This design was run with a modified .lib file in place of the original IHP SG13G2 PDK's. Gate delays, capacitances and power were changed (see the excerpt below), so these are not the results of the original IHP SG13G2. The PDK's .lef, .gds and wire RC files are unchanged.

$ cat src/rtl/shift_arbiter_pkg.sv
// rtl/shift_arbiter_pkg.sv - shared op encodings, widths and state types for the shift arbiter.
// Optional build macro SHIFT_ARB_ROTATE_EN turns op 11 into rotate-right.
package shift_arbiter_pkg;

    localparam int SH_W   = 8;
    localparam int SH_SHW = 4;

    typedef enum logic [1:0] {
        SH_SLL = 2'b00,
        SH_SRL = 2'b01,
        SH_SRA = 2'b10,
        SH_ROR = 2'b11
    } sh_op_e;

    typedef enum logic {
        ST_EMPTY = 1'b0,
        ST_FULL  = 1'b1
    } out_state_e;

endpackage

$ cat src/rtl/shift_arbiter_core.sv
// rtl/shift_arbiter_core.sv - combinational shift_core: (op, a, shamt) -> result with saturation.
// With SHIFT_ARB_ROTATE_EN defined op 11 rotates right by shamt mod W, otherwise it passes a through.
module shift_core
    import shift_arbiter_pkg::*;
#(
    parameter int W   = SH_W,
    parameter int SHW = SH_SHW
) (
    input  logic [1:0]     op,
    input  logic [W-1:0]   a,
    input  logic [SHW-1:0] shamt,
    output logic [W-1:0]   result
);

    logic saturate;

    assign saturate = (int'(shamt) >= W);

`ifdef SHIFT_ARB_ROTATE_EN
    int             rot_amt;
    logic [2*W-1:0] rot_pair;

    // Shifting a doubled copy keeps the rotate well defined for any rot_amt, including 0.
    always_comb begin
        rot_amt  = int'(shamt) % W;
        rot_pair = {a, a} >> rot_amt;
    end
`endif

    always_comb begin
        result = a;
        case (op)
            SH_SLL: result = saturate ? '0 : (a << shamt);
            SH_SRL: result = saturate ? '0 : (a >> shamt);
            SH_SRA: result = saturate ? {W{a[W-1]}} : W'($signed(a) >>> shamt);
`ifdef SHIFT_ARB_ROTATE_EN
            SH_ROR: result = rot_pair[W-1:0];
`else
            SH_ROR: result = a;
`endif
            default: result = a;
        endcase
    end

endmodule

$ cat src/rtl/shift_arbiter.sv
// rtl/shift_arbiter.sv - two-port round-robin arbiter over one shift datapath with a registered result stage.
// Honours SHIFT_ARB_ROTATE_EN through shift_core; the port list is the same in both builds.
module shift_arbiter
    import shift_arbiter_pkg::*;
#(
    parameter int W   = SH_W,
    parameter int SHW = SH_SHW
) (
    input  logic           clk,
    input  logic           rst_n,
    input  logic           req0_valid,
    output logic           req0_ready,
    input  logic [1:0]     req0_op,
    input  logic [W-1:0]   req0_a,
    input  logic [SHW-1:0] req0_shamt,
    input  logic           req1_valid,
    output logic           req1_ready,
    input  logic [1:0]     req1_op,
    input  logic [W-1:0]   req1_a,
    input  logic [SHW-1:0] req1_shamt,
    output logic           rsp_valid,
    input  logic           rsp_ready,
    output logic           rsp_id,
    output logic [W-1:0]   rsp_data
);

    out_state_e     state;
    logic           last;
    logic           can_accept;
    logic           grant0;
    logic           grant1;
    logic           accept;
    logic           sel;
    logic [1:0]     sel_op;
    logic [W-1:0]   sel_a;
    logic [SHW-1:0] sel_shamt;
    logic [W-1:0]   shift_result;

    // Priority goes to the port that did not win the last accepted handshake.
    always_comb begin
        can_accept = (state == ST_EMPTY) || rsp_ready;
        grant0     = req0_valid && (!req1_valid || last);
        grant1     = req1_valid && (!req0_valid || !last);
        req0_ready = rst_n && grant0 && can_accept;
        req1_ready = rst_n && grant1 && can_accept;
        accept     = req0_ready || req1_ready;
        sel        = req1_ready;
    end

    always_comb begin
        sel_op    = req0_op;
        sel_a     = req0_a;
        sel_shamt = req0_shamt;
        if (sel) begin
            sel_op    = req1_op;
            sel_a     = req1_a;
            sel_shamt = req1_shamt;
        end
    end

    shift_core #(
        .W   (W),
        .SHW (SHW)
    ) u_shift_core (
        .op     (sel_op),
        .a      (sel_a),
        .shamt  (sel_shamt),
        .result (shift_result)
    );

    always_ff @(posedge clk or negedge rst_n) begin
        if (!rst_n) begin
            state     <= ST_EMPTY;
            rsp_valid <= 1'b0;
            rsp_data  <= '0;
            rsp_id    <= 1'b0;
            last      <= 1'b1;
        end else begin
            case (state)
                ST_EMPTY: begin
                    if (accept) begin
                        state     <= ST_FULL;
                        rsp_valid <= 1'b1;
                        rsp_data  <= shift_result;
                        rsp_id    <= sel;
                        last      <= sel;
                    end
                end
                ST_FULL: begin
                    // Consume and accept in the same cycle refills without a bubble.
                    if (accept) begin
                        rsp_valid <= 1'b1;
                        rsp_data  <= shift_result;
                        rsp_id    <= sel;
                        last      <= sel;
                    end else if (rsp_ready) begin
                        state     <= ST_EMPTY;
                        rsp_valid <= 1'b0;
                    end
                end
                default: begin
                    state     <= ST_EMPTY;
                    rsp_valid <= 1'b0;
                end
            endcase
        end
    end

endmodule

$ cat config.mk
export PLATFORM = ihp-sg13g2
export DESIGN_NAME = shift_arbiter
export DESIGN_NICKNAME = d
export VERILOG_FILES = /design/src/rtl/shift_arbiter_pkg.sv /design/src/rtl/shift_arbiter_core.sv /design/src/rtl/shift_arbiter.sv
export SDC_FILE = /design/constraint.sdc
export NUM_CORES = 1
export LEC_CHECK = 0
export ABC_AREA = 1
export BUFFER_PORTS_ARGS = -buffer_cell sg13g2_buf_2
export CAP_MARGIN = 20
export CELL_PAD_IN_SITES_DETAIL_PLACEMENT = 0
export CELL_PAD_IN_SITES_GLOBAL_PLACEMENT = 1
export CORE_ASPECT_RATIO = 0.75
export CORE_MARGIN = 25
export CORE_UTILIZATION = 29
export CTS_CLUSTER_DIAMETER = 60
export CTS_CLUSTER_SIZE = 5
export DETAILED_ROUTE_END_ITERATION = 16
export LIB_FILES = /design/modified/sg13g2_stdcell_typ_1p20V_25C.lib
export MAX_ROUTING_LAYER = Metal4
export PLACE_DENSITY = 0.7
export SYNTH_ARGS = -nofsm -noshare
export SYNTH_HDL_FRONTEND = slang
export SYNTH_SLANG_ARGS = --single-unit
$ cat constraint.sdc
create_clock -name clk -period 5.1 [get_ports clk]
set_input_delay 1.02 -clock clk [delete_from_list [all_inputs] [get_ports clk]]
set_output_delay 1.02 -clock clk [all_outputs]
set_load 0.1 [all_outputs]
$ cat ihp-sg13g2_excerpts/config.mk
# Some lines of ihp-sg13g2/config.mk
# A value set with ?= is a default, which the design's own settings replace.
export DONT_USE_CELLS += \
sg13g2_lgcp_1 \
sg13g2_sighold \
sg13g2_slgcp_1 \
sg13g2_dfrbp_2
export IO_PLACER_V ?= Metal2
export IO_PLACER_H ?= Metal3
export CORE_MARGIN ?= 17.5
export PLACE_DENSITY ?= 0.65
export MIN_ROUTING_LAYER    ?= Metal2
export MAX_ROUTING_LAYER    ?= Metal5
$ cat ihp-sg13g2_excerpts/tech.lef
# Some lines of ihp-sg13g2/lef/sg13g2_tech.lef
LAYER Metal1
  TYPE ROUTING ;
  DIRECTION HORIZONTAL ;
  PITCH 0.42 ;
  WIDTH 0.16 ;
END Metal1
LAYER Metal2
  TYPE ROUTING ;
  DIRECTION VERTICAL ;
  PITCH 0.48 ;
  WIDTH 0.20 ;
END Metal2
LAYER Metal3
  TYPE ROUTING ;
  DIRECTION HORIZONTAL ;
  PITCH 0.42 ;
  WIDTH 0.20 ;
END Metal3
LAYER Metal4
  TYPE ROUTING ;
  DIRECTION VERTICAL ;
  PITCH 0.48 ;
  WIDTH 0.20 ;
END Metal4
LAYER Metal5
  TYPE ROUTING ;
  DIRECTION HORIZONTAL ;
  PITCH 0.42 ;
  WIDTH 0.20 ;
END Metal5
# Some lines of ihp-sg13g2/lef/sg13g2_stdcell.lef
SITE CoreSite
  CLASS CORE ;
  SIZE 0.48 BY 3.78 ;
END CoreSite
$ cat ihp-sg13g2_excerpts/setRC.tcl
# Some lines of ihp-sg13g2/setRC.tcl
# Resistance in kohm and capacitance in pF, per um of wire. Final timing uses extracted values instead.
set_layer_rc -layer Metal2 -resistance 2.53519E-03 -capacitance 1.69121E-04
set_layer_rc -layer Metal3 -resistance 1.54329E-03 -capacitance 1.82832E-04
set_layer_rc -layer Metal4 -resistance 6.31424E-04 -capacitance 1.66454E-04
set_layer_rc -layer Metal5 -resistance 6.84051E-04 -capacitance 8.57431E-05
set_wire_rc -signal -resistance 2.07259E-03 -capacitance 1.73072E-04
set_wire_rc -clock -resistance 2.48603E-03 -capacitance 1.44812E-04
$ cat ihp-sg13g2_excerpts/modified/cells.lib
/* modified .lib: these are not the original PDK's values */
/* Excerpt of the modified library that the flow read. It holds, for a selection of cell families,
   the type with the most total area after synthesis of the first run. It also covers part of the
   worst setup path after layout of the first run. Some of that path's arcs have their delay table,
   with only the index points near the path's slews and loads. The other tables are samples, cut to
   their first index points. Everything else is left out. */
/* /design/modified/sg13g2_stdcell_typ_1p20V_25C.lib (modified) */
library (sg13g2_stdcell_typ_1p20V_25C) {
  delay_model : table_lookup;
  capacitive_load_unit (1,pf);
  leakage_power_unit : "1pW";
  time_unit : "1ns";
  voltage_unit : "1V";
  nom_voltage : 1.2;
  power_lut_template (POWER_7x7ds1) {
    variable_1 : input_transition_time;
    variable_2 : total_output_net_capacitance;
  }
  lu_table_template (TIMING_DELAY_7x7ds1) {
    variable_1 : input_net_transition;
    variable_2 : total_output_net_capacitance;
  }
  power_lut_template (passive_POWER_7x1ds1) {
    variable_1 : input_transition_time;
  }
  cell (sg13g2_a21oi_1) {
    area : 9.072;
    cell_leakage_power : 56.0937;
    pin (Y) {
      direction : "output";
      function : "!((A1*A2)+B1)";
      timing () {
        related_pin : "A1";
        timing_sense : negative_unate;
        timing_type : combinational;
        cell_rise (TIMING_DELAY_7x7ds1) {
          index_1 ("0.0186, 0.0966");
          index_2 ("0.001, 0.0234, 0.039");
          values ( \
            "0.0534776, 0.203721, 0.306359", \
            "0.0828185, 0.240725, 0.343846" \
          );
        }
      }
      internal_power () {
        related_pin : "B1";
        rise_power (POWER_7x7ds1) {
          index_1 ("0.0186, 0.0966, 0.174");
          index_2 ("0.001, 0.0234, 0.039");
          values ( \
            "0.00372608, 0.00446951, 0.00440093", \
            "0.00362731, 0.00405602, 0.00413582", \
            "0.00388318, 0.00392883, 0.00402769" \
          );
        }
      }
    }
    pin (A1) {
      direction : "input";
      capacitance : 0.00394824;
    }
    pin (A2) {
      direction : "input";
      capacitance : 0.00399483;
    }
    pin (B1) {
      direction : "input";
      capacitance : 0.00377056;
    }
  }
  cell (sg13g2_and2_1) {
    area : 9.072;
    cell_leakage_power : 59.1723;
    pin (X) {
      direction : "output";
      function : "(A*B)";
      timing () {
        related_pin : "A";
        timing_sense : positive_unate;
        timing_type : combinational;
        cell_rise (TIMING_DELAY_7x7ds1) {
          index_1 ("0.0186, 0.0966, 0.174");
          index_2 ("0.001, 0.0234");
          values ( \
            "0.0967943, 0.19722", \
            "0.143791, 0.245638", \
            "0.174632, 0.277685" \
          );
        }
      }
    }
    pin (A) {
      direction : "input";
      capacitance : 0.00261884;
    }
    pin (B) {
      direction : "input";
      capacitance : 0.0026122;
    }
  }
  cell (sg13g2_buf_1) {
    area : 7.2576;
    pin (X) {
      direction : "output";
      function : "A";
      timing () {
        related_pin : "A";
        timing_sense : positive_unate;
        timing_type : combinational;
        cell_fall (TIMING_DELAY_7x7ds1) {
          index_1 ("0.0186, 0.0966");
          index_2 ("0.039, 0.0648, 0.108, 0.18");
          values ( \
            "0.179895, 0.252212, 0.373144, 0.574362", \
            "0.223127, 0.295502, 0.416449, 0.619437" \
          );
        }
      }
    }
    pin (A) {
      direction : "input";
      capacitance : 0.00276134;
    }
  }
  cell (sg13g2_buf_16) {
    area : 45.36;
    cell_leakage_power : 872.796;
    pin (X) {
      direction : "output";
      function : "A";
    }
    pin (A) {
      direction : "input";
      capacitance : 0.0208009;
    }
  }
  cell (sg13g2_buf_2) {
    area : 9.072;
    pin (X) {
      direction : "output";
      function : "A";
      timing () {
        related_pin : "A";
        timing_sense : positive_unate;
        timing_type : combinational;
        cell_rise (TIMING_DELAY_7x7ds1) {
          index_1 ("0.0186, 0.0966, 0.174");
          index_2 ("0.001, 0.0468, 0.078, 0.1296");
          values ( \
            "0.0706461, 0.159015, 0.214158, 0.304817", \
            "0.117821, 0.207551, 0.262634, 0.35323", \
            "0.148344, 0.239941, 0.295108, 0.385816" \
          );
        }
      }
    }
    pin (A) {
      direction : "input";
      capacitance : 0.0031955;
    }
  }
  cell (sg13g2_dfrbpq_1) {
    area : 48.9888;
    cell_leakage_power : 280.784;
    pin (Q) {
      direction : "output";
      function : "IQ";
      timing () {
        related_pin : "CLK";
        timing_sense : non_unate;
        timing_type : rising_edge;
        cell_rise (TIMING_DELAY_7x7ds1) {
          index_1 ("0.0186, 0.0966");
          index_2 ("0.001, 0.0234");
          values ( \
            "0.179759, 0.254789", \
            "0.222965, 0.298657" \
          );
        }
      }
    }
    pin (CLK) {
      direction : "input";
      capacitance : 0.00337901;
      internal_power () {
        rise_power (passive_POWER_7x1ds1) {
          index_1 ("0.0186, 0.0966");
          values ( \
            "0.020768, 0.0200417" \
          );
        }
      }
    }
    pin (D) {
      direction : "input";
      capacitance : 0.00173194;
    }
    pin (RESET_B) {
      direction : "input";
      capacitance : 0.00620573;
    }
    ff (IQ,IQN) {
      clear : "RESET_B'";
      clocked_on : "CLK";
      next_state : "D";
    }
  }
  cell (sg13g2_inv_1) {
    area : 5.4432;
    cell_leakage_power : 40.322;
    pin (Y) {
      direction : "output";
      function : "!(A)";
    }
    pin (A) {
      direction : "input";
      capacitance : 0.00289612;
    }
  }
  cell (sg13g2_inv_8) {
    area : 18.144;
    pin (Y) {
      direction : "output";
      function : "!(A)";
      timing () {
        related_pin : "A";
        timing_sense : negative_unate;
        timing_type : combinational;
        cell_rise (TIMING_DELAY_7x7ds1) {
          index_1 ("0.174, 0.3294, 0.6408");
          index_2 ("0.001, 0.1872");
          values ( \
            "0.0358712, 0.15745", \
            "0.0432467, 0.208163", \
            "0.0512691, 0.281681" \
          );
        }
      }
    }
    pin (A) {
      direction : "input";
      capacitance : 0.0226752;
    }
  }
  cell (sg13g2_mux2_1) {
    area : 18.144;
    cell_leakage_power : 118.243;
    pin (X) {
      direction : "output";
      function : "(!S*A0)+(S*A1)";
      timing () {
        related_pin : "A0";
        timing_sense : positive_unate;
        timing_type : combinational;
        cell_rise (TIMING_DELAY_7x7ds1) {
          index_1 ("0.0186, 0.0966, 0.174");
          index_2 ("0.001, 0.0234");
          values ( \
            "0.0653205, 0.123709", \
            "0.0946831, 0.153347", \
            "0.114664, 0.174066" \
          );
        }
      }
      internal_power () {
        related_pin : "S";
        rise_power (POWER_7x7ds1) {
          index_1 ("0.0186, 0.0966");
          index_2 ("0.001, 0.0234, 0.039");
          values ( \
            "0.0100752, 0.0104977, 0.0105282", \
            "0.00997383, 0.0103749, 0.0104397" \
          );
        }
      }
    }
    pin (A0) {
      direction : "input";
      capacitance : 0.00383716;
    }
    pin (A1) {
      direction : "input";
      capacitance : 0.00398076;
    }
    pin (S) {
      direction : "input";
      capacitance : 0.00696943;
    }
  }
  cell (sg13g2_nand2_1) {
    area : 7.2576;
    cell_leakage_power : 29.2484;
    pin (Y) {
      direction : "output";
      function : "!(A*B)";
      timing () {
        related_pin : "A";
        timing_sense : negative_unate;
        timing_type : combinational;
        cell_fall (TIMING_DELAY_7x7ds1) {
          index_1 ("0.0966, 0.174, 0.3294");
          index_2 ("0.001, 0.0234, 0.039");
          values ( \
            "0.0809847, 0.253366, 0.352171", \
            "0.100632, 0.307833, 0.413391", \
            "0.127501, 0.393447, 0.517281" \
          );
        }
      }
    }
    pin (A) {
      direction : "input";
      capacitance : 0.00412688;
    }
    pin (B) {
      direction : "input";
      capacitance : 0.00425871;
    }
  }
  cell (sg13g2_nor2_1) {
    area : 7.2576;
    cell_leakage_power : 37.3156;
    pin (Y) {
      direction : "output";
      function : "!(A+B)";
      timing () {
        related_pin : "A";
        timing_sense : negative_unate;
        timing_type : combinational;
        cell_rise (TIMING_DELAY_7x7ds1) {
          index_1 ("0.0186, 0.0966");
          index_2 ("0.001, 0.0234, 0.039");
          values ( \
            "0.0562102, 0.231709, 0.352013", \
            "0.0879182, 0.273414, 0.394122" \
          );
        }
      }
    }
    pin (A) {
      direction : "input";
      capacitance : 0.00431777;
    }
    pin (B) {
      direction : "input";
      capacitance : 0.00414507;
    }
  }
  cell (sg13g2_o21ai_1) {
    area : 9.072;
    cell_leakage_power : 46.8568;
    pin (Y) {
      direction : "output";
      function : "!((A1+A2)*B1)";
      timing () {
        related_pin : "A1";
        timing_sense : negative_unate;
        timing_type : combinational;
        cell_rise (TIMING_DELAY_7x7ds1) {
          index_1 ("0.0186, 0.0966, 0.174");
          index_2 ("0.001, 0.0234, 0.039");
          values ( \
            "0.0795414, 0.266116, 0.393871", \
            "0.113464, 0.304678, 0.43277", \
            "0.135522, 0.33768, 0.466241" \
          );
        }
      }
    }
    pin (A1) {
      direction : "input";
      capacitance : 0.00418072;
    }
    pin (A2) {
      direction : "input";
      capacitance : 0.00414234;
    }
    pin (B1) {
      direction : "input";
      capacitance : 0.00397994;
    }
  }
  cell (sg13g2_or2_1) {
    area : 9.072;
    cell_leakage_power : 71.2349;
    pin (X) {
      direction : "output";
      function : "(A+B)";
    }
    pin (A) {
      direction : "input";
      capacitance : 0.00266625;
    }
    pin (B) {
      direction : "input";
      capacitance : 0.00248089;
    }
  }
  cell (sg13g2_or3_2) {
    area : 14.5152;
    pin (X) {
      direction : "output";
      function : "(A+B+C)";
      timing () {
        related_pin : "A";
        timing_sense : positive_unate;
        timing_type : combinational;
        cell_fall (TIMING_DELAY_7x7ds1) {
          index_1 ("0.0186, 0.0966");
          index_2 ("0.001, 0.0468");
          values ( \
            "0.137029, 0.211417", \
            "0.159394, 0.234267" \
          );
        }
      }
    }
    pin (A) {
      direction : "input";
      capacitance : 0.00279255;
    }
    pin (B) {
      direction : "input";
      capacitance : 0.00272326;
    }
    pin (C) {
      direction : "input";
      capacitance : 0.00258845;
    }
  }
}
(results with the modified .lib)
# The excerpt's cells in the synthesized netlist of the first run
# lib_cell count total_area_um2
set synth_cell_usage {}
lappend synth_cell_usage {dfrbpq_1 12 587.9}
lappend synth_cell_usage {a21oi_1 36 326.6}
lappend synth_cell_usage {mux2_1 17 308.4}
lappend synth_cell_usage {inv_1 49 266.7}
lappend synth_cell_usage {nor2_1 22 159.7}
lappend synth_cell_usage {or2_1 17 154.2}
lappend synth_cell_usage {o21ai_1 11 99.8}
lappend synth_cell_usage {nand2_1 13 94.3}
lappend synth_cell_usage {buf_16 2 90.7}
lappend synth_cell_usage {or3_2 4 58.1}
lappend synth_cell_usage {inv_8 1 18.1}
lappend synth_cell_usage {and2_1 1 9.1}
lappend synth_cell_usage {buf_2 1 9.1}
lappend synth_cell_usage {{other types (18)} 63 769.3}
lappend synth_cell_usage {total 249 2952.0}

# Cell delays on the worst setup path of the routed design of the first run
# Loads are pin plus wire capacitance. Wire resistance can move a delay away from a plain table lookup.
dict set report layout_launch {
  path_kind {input to output}
  port_arrival_ns 1.0200
}
# lib_cell pins edge_in_out input_wire_delay_ns input_transition_ns fanout output_load_pF arc_delay_ns out_arrival_ns
set layout_arcs {}
lappend layout_arcs {buf_2 A->X rise->rise 0.0001 0.0001 7 0.0444 0.1424 1.1625}
lappend layout_arcs {nand2_1 A->Y rise->fall 0.0005 0.1241 1 0.0049 0.1198 1.2828}
lappend layout_arcs {or3_2 A->X fall->fall 0.0000 0.0863 6 0.0402 0.2200 1.5028}
lappend layout_arcs {buf_1 A->X fall->fall 0.0007 0.0848 7 0.0681 0.2978 1.8012}
lappend layout_arcs {inv_8 A->Y fall->rise 0.0007 0.2695 7 0.0372 0.0690 1.8710}
lappend layout_arcs {buf_2 A->X rise->rise 0.0006 0.0595 1 0.1027 0.2817 2.1533}
dict set report layout_capture {
  arrival_time_ns 2.1552
  t_required_ns 4.0800
  slack_ns 1.9248
}

(results with the modified .lib)
==> results.json, run 1 <==
{
  "rows": 22,
  "cts.hold.buffers_added": 0,
  "post_route_cells_drive_above_1_share_pct": 26.9,
  "cts.path.max_buffers": 2,
  "rsz0062_at_grt": "no",
  "n_antenna_cell": 0,
  "maxSlewViolCount": 0,
  "cap_viol_max_count": 0,
  "ant_nets": 0,
  "yosys_warnings": 1,
  "worst_slack_ps": 1920,
  "cts_resized": 0,
  "fin_worst_skew_ps": 3.24,
  "max-slew-margin-rel_pct": 85.5,
  "synth_seq_cells": 12,
  "wl_per_cell_um": 23.5,
  "netlist_area_um2": 2950,
  "synth_area_per_cell_um2": 11.9,
  "vias_per_cell": 5.44,
  "min_delay_path_depth": 1,
  "initial_core_util_pct": 30.7,
  "p_switching_mw": 0.234,
  "power.leakage_nw": 156,
  "synthFlopType": "dfrbpq_1",
  "outcome": "complete, no violations",
  "wl_metal4_um": 60,
  "tightest_slew_ps": 363,
  "ios": 45,
  "drt_first_pass_iters": 4,
  "grt_start_max_net_pins": 9,
  "die_x_um": 167,
  "fin_nets": 332,
  "tap_cells": 0,
  "cp.arrival_ps": 2160,
  "min_period_over_period_pct": 62.3,
  "finalWirelength_um": 6990,
  "antenna_found_initial": 0,
  "end_kind": "output pin",
  "clockRootBuffer": "buf_4",
  "holdCritStartpoint": "rsp_data[5]",
  "cts_tree": "done",
  "fin_crit_ps": 3180,
  "p_clk_share_pct": 8.3,
  "core_area_um2": 9620,
  "postLayoutCoreUtil_pct": 33.9,
  "track_usage_pct": 5.72,
  "internal-power_mw": 0.473,
  "drc": 0,
  "synth_nets": 282,
  "min_to": "rsp_data[5]",
  "wl_metal3_um": 3780,
  "vias": 1615,
  "hpwlAfterDp_um": 6140,
  "final_cell_mix": "49 x inv_1, 44 x buf_2, 36 x a21oi_1",
  "power.density_nw_per_um2": 217,
  "max_freq_mhz": 315,
  "drv_fanout": 0,
  "clk_latency_ps": 230,
  "switching_share_pct": 33.1,
  "min_path_type": "flip-flop to flip-flop",
  "synthDistinctLibCells": 31,
  "peakVddDrop_v": 0.00200,
  "r2r_slack_ps": 2680,
  "cp.required_ps": 4080,
  "path_class": "input pin to output pin",
  "cp_max_fo": 7,
  "wl_metal2_um": 3150,
  "setup_tns_ps": 0,
  "final_hold_viol_count": 0,
  "reg2regPathDepth": 13,
  "place.gp.congestion": 0.655,
  "syn2layout_area_growth_pct": 10.4,
  "first_global_vias": 1845,
  "cts_made_buffers": 3,
  "r2r_end": "rsp_data[3]",
  "synth-seq-area-share_pct": 19.9,
  "post-cts-setup-buffer-count": 0,
  "fp.dieH_um": 137,
  "path_clk_slew_ps": 60,
  "grt_pass1_wl_um": 11100,
  "startpoint_type": "input pin",
  "p_seq_share_pct": 46.2,
  "fp.dieArea_um2": 22900,
  "final_common_cell": "inv_1",
  "grt_overflow": 0,
  "drt_iter0_drc": 88,
  "clock_sinks": 12,
  "place_ws_ps": 1730,
  "r2r-start": "state",
  "portBuffers": 44,
  "synth_cells": 249,
  "htreeDepth": 1,
  "combPwrFrac_pct": 45.5,
  "finalSetupViolCount": 0
}
==> worst max-delay path: stages <==
cell and delay (ps):
buf_2 140, nand2_1 120, or3_2 220, buf_1 300
inv_8 70, buf_2 280
==> logic make-up (layout without fill, tap and decap cells) <==
logic type / after synthesis / count (layout) / synth area share [%]
and+or+nand+nor: 102 / 102 / 32.5
AOI/OAI and AO/OA: 52 / 52 / 16.7
DFF: 12 / 12 / 19.9
buffers and inverters: 62 / 110 / 17.8
muxes: 21 / 21 / 13.2
==> cell usage after synthesis (3+ instances only) <==
| cell | number | share of area [%] |
|---|---|---|
| nor2_1 | 22 | 5.4 |
| nand2_1 | 13 | 3.2 |
| nand3_1 | 3 | 0.92 |
| inv_4 | 3 | 1.1 |
| nor2b_2 | 3 | 1.3 |
| or2_1 | 17 | 5.2 |
| or3_2 | 4 | 2.0 |
| nor3_1 | 4 | 1.2 |
| or3_1 | 9 | 3.9 |
| nand2_2 | 3 | 1.1 |
| o21ai_1 | 11 | 3.4 |
| dfrbpq_1 | 12 | 20 |
| inv_1 | 49 | 9.0 |
| a21oi_2 | 3 | 1.5 |
| mux2_1 | 17 | 10 |
| buf_8 | 3 | 2.4 |
| nand2b_1 | 9 | 2.8 |
| nor2_2 | 9 | 3.3 |
| a21oi_1 | 36 | 11 |
| mux2_2 | 4 | 2.7 |
| nor2b_1 | 3 | 0.92 |
==> state kept, by name (all words and copies together) (netlist names) <==
register,cells
last,1
rsp_valid,1
rsp_id,1
rsp_data,8
state,1
==> worst max-delay path by stage <==
stage,to,from,slack (ps)
final,req1_ready,rst_n,1920
after global routing,rsp_data[3],rst_n,1780
after CTS,req1_ready,rst_n,1920
after detailed placement,rsp_data[3],rst_n,1730
after global placement,rsp_data[3],rst_n,1850
after floorplan,req0_ready,rst_n,2410
==> per-layer routing <==
layer,vias up,share of wire [%],GRT usage [%]
Metal5,-,0,-
Metal4,0,0.86,0
Metal3,14,54,8.30
Metal2,709,45,8.11
Metal1,892,-,-
==> power groups by stage <==
stage / Sequential (mW) / Combinational (mW) / Clock (mW)
detailed placement: 0.331 / 0.324 / 0
CTS: 0.327 / 0.324 / 0.0608
floorplan: 0.425 / 0.172 / 0
global route: 0.329 / 0.343 / 0.0645
finish: 0.327 / 0.322 / 0.0585
global placement: 0.330 / 0.324 / 0
==> metrics by stage <==
| stage | cell area, µm² | hold slack [ps] | total power [mW] | std cells |
|---|---|---|---|---|
| after floorplan | 2950 | 370 | 0.597 | 249 |
| after global placement | 3220 | 331 | 0.654 | 294 |
| after detailed placement | 3220 | 338 | 0.655 | 294 |
| after CTS | 3260 | 359 | 0.712 | 297 |
| after global routing | 3260 | 374 | 0.737 | 297 |
| final | 3260 | 354 | 0.707 | 297 |
==> final cells by class <==
| class | instances | area (µm²) |
|---|---|---|
| Sequential cell | 12 | 588 |
| Timing Repair Buffer | 53 | 464 |
| Fill cell | 696 | 6360 |
| Multi-Input combinational cell | 175 | 1840 |
| Inverter | 54 | 325 |
| Clock buffer | 3 | 43.5 |
Power figures use the tool's default switching activity.
==> run 2: changes to the inputs <==
Settings changed: PLACE_DENSITY 0.7 to 0.73.
Clock period 5.1 ns to 2.8 ns, I/O delays scaled along.
(results with the modified .lib)
==> run 2 against run 1 <==
- count of clock-buffer cells in the layout unchanged
- combinational power increased by 83%
- via count increased by 1.4%
==> results.json, run 2 (same netlist as run 1, synthesis figures left out) <==
{
  "outcome": "complete, no violations",
  "rsz0062_at_grt": "no",
  "first_global_vias": 1868,
  "cts_resized": 0,
  "maxSlewViolCount": 0,
  "vias_per_cell": 5.49,
  "cts.hold.buffers_added": 0,
  "fin_crit_ps": 2320,
  "setup_tns_ps": 0,
  "wl_metal2_um": 3070,
  "startpoint_type": "input pin",
  "postPlaceCellArea_um2": 3220,
  "stdcell_count": 298,
  "tightest_slew_ps": 437,
  "postLayoutCoreUtil_pct": 34.0,
  "final_hold_viol_count": 0,
  "drv_fanout": 0,
  "vias": 1637,
  "clock_sinks": 12,
  "drc": 0,
  "cp.arrival_ps": 2400,
  "final_cell_mix": "49 x inv_1, 44 x buf_2, 36 x a21oi_1",
  "syn2layout_area_growth_pct": 10.7,
  "nFillCells": 668,
  "regMostFlops": "rsp_data",
  "min_period_over_period_pct": 82.7,
  "die_x_um": 167,
  "fin_worst_skew_ps": 0.736,
  "total_power_mw": 1.29,
  "core_area_um2": 9620,
  "holdWs_ps": 351,
  "largest_reg_flops": 8,
  "cts_made_buffers": 3,
  "final_common_cell": "inv_1",
  "clockRootBuffer": "buf_4",
  "max_freq_mhz": 432,
  "cap_viol_max_count": 0,
  "wl_per_cell_um": 23.3,
  "htreeDepth": 1,
  "path_clk_slew_ps": 60,
  "ios": 45,
  "finalWirelength_um": 6940,
  "grt_pass1_wl_um": 11300,
  "portBuffers": 44,
  "track_usage_pct": 5.77,
  "min_path_type": "flip-flop to flip-flop",
  "fp.dieArea_um2": 22900,
  "design_area_um2": 3270,
  "tap_cells": 0,
  "cts.path.max_buffers": 2,
  "clk_latency_ps": 230,
  "max-slew-margin-rel_pct": 82.6,
  "peakVddDrop_v": 0.00546,
  "ant_nets": 0,
  "antenna_found_initial": 0,
  "initial_core_util_pct": 30.7,
  "post_route_cells_drive_above_1_share_pct": 26.8,
  "power.density_nw_per_um2": 394,
  "worst_slack_ps": 484,
  "fp.dieH_um": 137,
  "place_ws_ps": 243,
  "cts_tree": "done",
  "n_antenna_cell": 0,
  "hpwlAfterDp_um": 6160,
  "grt_overflow": 0,
  "fin_nets": 333,
  "cp_max_fo": 8,
  "cp.required_ps": 2880,
  "end_kind": "flip-flop",
  "place.gp.congestion": 0.670,
  "wl_metal3_um": 3790,
  "dp.cells": 295,
  "path_class": "input pin to flip-flop",
  "wl_metal4_um": 89,
  "post-cts-setup-buffer-count": 0,
  "grt_start_max_net_pins": 9,
  "rows": 22,
  "drt_iter0_drc": 103,
  "drt_first_pass_iters": 4,
  "finalSetupViolCount": 0,
  "power.leakage_nw": 159
}
==> run 2: changes by cell type in the layout (fill, tap and decap cells not counted), sizes merged <==
cell | before | now
buf | 56 | 57
==> run 2: worst paths after layout <==
check	startpoint	to	slack (ps)	cells after the start
min	rsp_data[5]	rsp_data[5]	350	1
max	rst_n	rsp_data[0]	480	12
min in group asynchronous	rst_n	rsp_id	630	1
max reg2reg	state	rsp_data[0]	690	11
min reg2reg	rsp_data[5]	rsp_data[5]	350	1
max in group asynchronous	rst_n	rsp_data[3]	1740	2
==> run 2: layer usage <==
layer,track usage (%),up-vias,part of all wire [%]
Metal3,8.23,13,55
Metal4,0.211,0,1.3
Metal5,-,-,0
Metal2,8.19,725,44
Metal1,-,899,-
==> run 2: layout make-up <==
| class | count | area, µm² | area share, % |
|---|---|---|---|
| Sequential cell | 12 | 588 | 18.0 |
| Clock buffer | 3 | 43.5 | 1.33 |
| Inverter | 54 | 325 | 9.94 |
| Timing Repair Buffer | 54 | 472 | 14.4 |
| Multi-Input combinational cell | 175 | 1840 | 56.3 |
==> run 2: worst max-delay path: stages <==
cell and delay, ps:
buf_2 150, nand2_1 130, or3_2 250, buf_1 150
mux2_2 170, buf_1 190, buf_1 230, a21oi_2 120
nor2_2 90, nor3_1 170, nor2b_1 100, a21oi_1 90
==> run 2: where the power goes <==
part	total (mW)	switching, mW	internal [mW]
Combinational	0.588	0.363	0.225
Clock	0.104	0.0400	0.0644
Sequential	0.594	0.0214	0.573
Total	1.29	0.424	0.862
==> run 3: changes to the inputs <==
Settings changed: ABC_AREA 1 to 0, PLACE_DENSITY 0.73 to 0.67.
Clock period 2.8 ns to 2.3 ns, I/O delays scaled along.
(results with the modified .lib)
==> run 3 against run 2 <==
- global-route usage up 1.5 points
- sequential share of layout area down 4.1 points
- utilization up 0.94 points
- area after synthesis up 24%
- register-to-register slack worse by 380 ps
- setup slack worse by 360 ps
- count of clock-buffer cells in the layout unchanged
- synthesized cell count up 12%
- via count up 38%
- sequential power up 7.9%
- first-iteration DRC count up 18%
- clock skew up 1.8 ps
==> results.json, run 3 <==
{
  "cts.hold.buffers_added": 0,
  "post_route_cells_drive_above_1_share_pct": 17.3,
  "cts_resized": 0,
  "syn2layout_area_growth_pct": 16.3,
  "antenna_found_initial": 0,
  "yosys_warnings": 1,
  "maxSlewViolCount": 0,
  "core_area_um2": 12200,
  "clk_latency_ps": 220,
  "largest_reg_flops": 8,
  "min_period_over_period_pct": 94.4,
  "clock_sinks": 12,
  "startpoint_type": "input pin",
  "drc": 0,
  "endpoint": "req0_ready",
  "initial_core_util_pct": 30.0,
  "synthDistinctLibCells": 30,
  "fin_crit_ps": 2170,
  "final_cell_mix": "59 x mux2_1, 49 x buf_2, 27 x buf_1",
  "synth_area_per_cell_um2": 13.1,
  "power.density_nw_per_um2": 319,
  "drt_iter0_drc": 122,
  "hpwlAfterDp_um": 9100,
  "synth_top_area_share_pct": 29.3,
  "htreeDepth": 1,
  "end_kind": "output pin",
  "cp-startpoint": "rsp_ready",
  "r2r_end": "rsp_data[2]",
  "portBuffers": 44,
  "outcome": "complete, no violations",
  "final_hold_viol_count": 0,
  "vias": 2267,
  "path_class": "input pin to output pin",
  "power.leakage_nw": 198,
  "grt_pass1_wl_um": 16000,
  "netlist_area_um2": 3650,
  "tightest_slew_ps": 430,
  "postPlaceCellArea_um2": 4200,
  "max-slew-margin-rel_pct": 82.9,
  "synth_top_area_cell": "mux2_1",
  "synthTopCellsByCount": "59 x mux2_1, 23 x nand3_1, 17 x a21oi_1, 14 x buf_1, 14 x inv_1",
  "cts.path.max_buffers": 2,
  "drv_fanout": 0,
  "n_antenna_cell": 0,
  "synth_seq_cells": 12,
  "fp.dieArea_um2": 26400,
  "stdcell_count": 342,
  "fin_nets": 377,
  "vias_per_cell": 6.63,
  "cp.required_ps": 1840,
  "first_global_vias": 2487,
  "grt_overflow": 0,
  "cp.arrival_ps": 1710,
  "path_clk_slew_ps": 60,
  "cp_max_fo": 7,
  "place.gp.congestion": 0.620,
  "finalWirelength_um": 10500,
  "cts_tree": "done",
  "nFillCells": 829,
  "finalSetupViolCount": 0,
  "synth-seq-area-share_pct": 16.1,
  "rsz0062_at_grt": "no",
  "cts_made_buffers": 3,
  "grt_start_max_net_pins": 9,
  "dp.cells": 339,
  "tap_cells": 0,
  "synth_cells": 279,
  "final_common_cell": "mux2_1",
  "r2r-start": "last",
  "netlist_top_cells_area": "mux2_1 29%, dfrbpq_1 16%, nand3_1 5.7%",
  "peakVddDrop_v": 0.00440,
  "rows": 25,
  "min_path_type": "flip-flop to flip-flop",
  "r2r_slack_ps": 310,
  "die_x_um": 180,
  "cap_viol_max_count": 0,
  "setup_tns_ps": 0,
  "max_freq_mhz": 461,
  "design_area_um2": 4240,
  "yosysMostFrequentCell": "mux2_1",
  "reg2regPathDepth": 7,
  "ios": 45,
  "track_usage_pct": 7.26,
  "drt_first_pass_iters": 4,
  "holdWs_ps": 346,
  "regMostFlops": "rsp_data",
  "synth_nets": 312,
  "ant_nets": 0,
  "fp.dieH_um": 147,
  "post-cts-setup-buffer-count": 0,
  "fin_worst_skew_ps": 2.54,
  "wl_per_cell_um": 30.8,
  "clockRootBuffer": "buf_4",
  "synthFlopType": "dfrbpq_1"
}
==> run 3: power by group <==
part / internal (mW) / switching, mW
sequential: 0.626 / 0.0157
combinational: 0.248 / 0.340
clock: 0.0784 / 0.0480
total: 0.952 / 0.404
==> run 3: area by class of cell <==
| class | count | area [µm²] | share of cell area, % |
|---|---|---|---|
| multi-input cells | 232 | 2770 | 65.3 |
| inverters | 15 | 83.5 | 1.97 |
| clock buffers | 3 | 43.5 | 1.03 |
| repair buffers | 80 | 757 | 17.8 |
| flip-flops and latches | 12 | 588 | 13.9 |
==> run 3: worst min path at each step <==
| stage | depth (start not counted) | slack (ps) | startpoint | endpoint |
|---|---|---|---|---|
| after CTS | 2 | 350 | rsp_data[0] | rsp_data[0] |
| final | 2 | 350 | rsp_data[0] | rsp_data[0] |
| after global placement | 2 | 330 | rsp_data[0] | rsp_data[0] |
| after detailed placement | 2 | 330 | rsp_data[0] | rsp_data[0] |
| after global routing | 2 | 370 | rsp_data[0] | rsp_data[0] |
| after floorplan | 1 | 330 | last | last |
==> run 3: logic make-up after synthesis <==
logic type,after synthesis,share of synthesized area [%]
AO/OA/AOI/OAI,53,15.1
XOR/XNOR,2,0.795
buffers and inverters,35,8.05
flip-flops,12,16.1
multiplexers,60,30.4
AND/OR/NAND/NOR,117,29.5
==> run 3: critical path, cell delays in order <==
cell      delay [ps]
buf_2             70
nand2b_2         140
nand4_1          270
inv_2            180
buf_2            220
nor2_2           110
buf_2            260
==> run 3: routing by layer <==
metal,GRT usage (%),wire length [µm],vias up
Metal1,-,-,1158
Metal2,10.7,4740,1073
Metal4,0,138,0
Metal3,10.3,5650,36
Metal5,-,0,-
==> run 3: metrics by stage <==
step / utilization [%] / worst slack (ps) / power (mW)
after floorplan: - / 81.0 / 1.07
final: 34.9 / 129 / 1.36
after CTS: 34.9 / 104 / 1.36
after detailed placement: 34.6 / 11.7 / 1.23
after global routing: 34.9 / 45.8 / 1.40
after global placement: 34.6 / 30.1 / 1.24
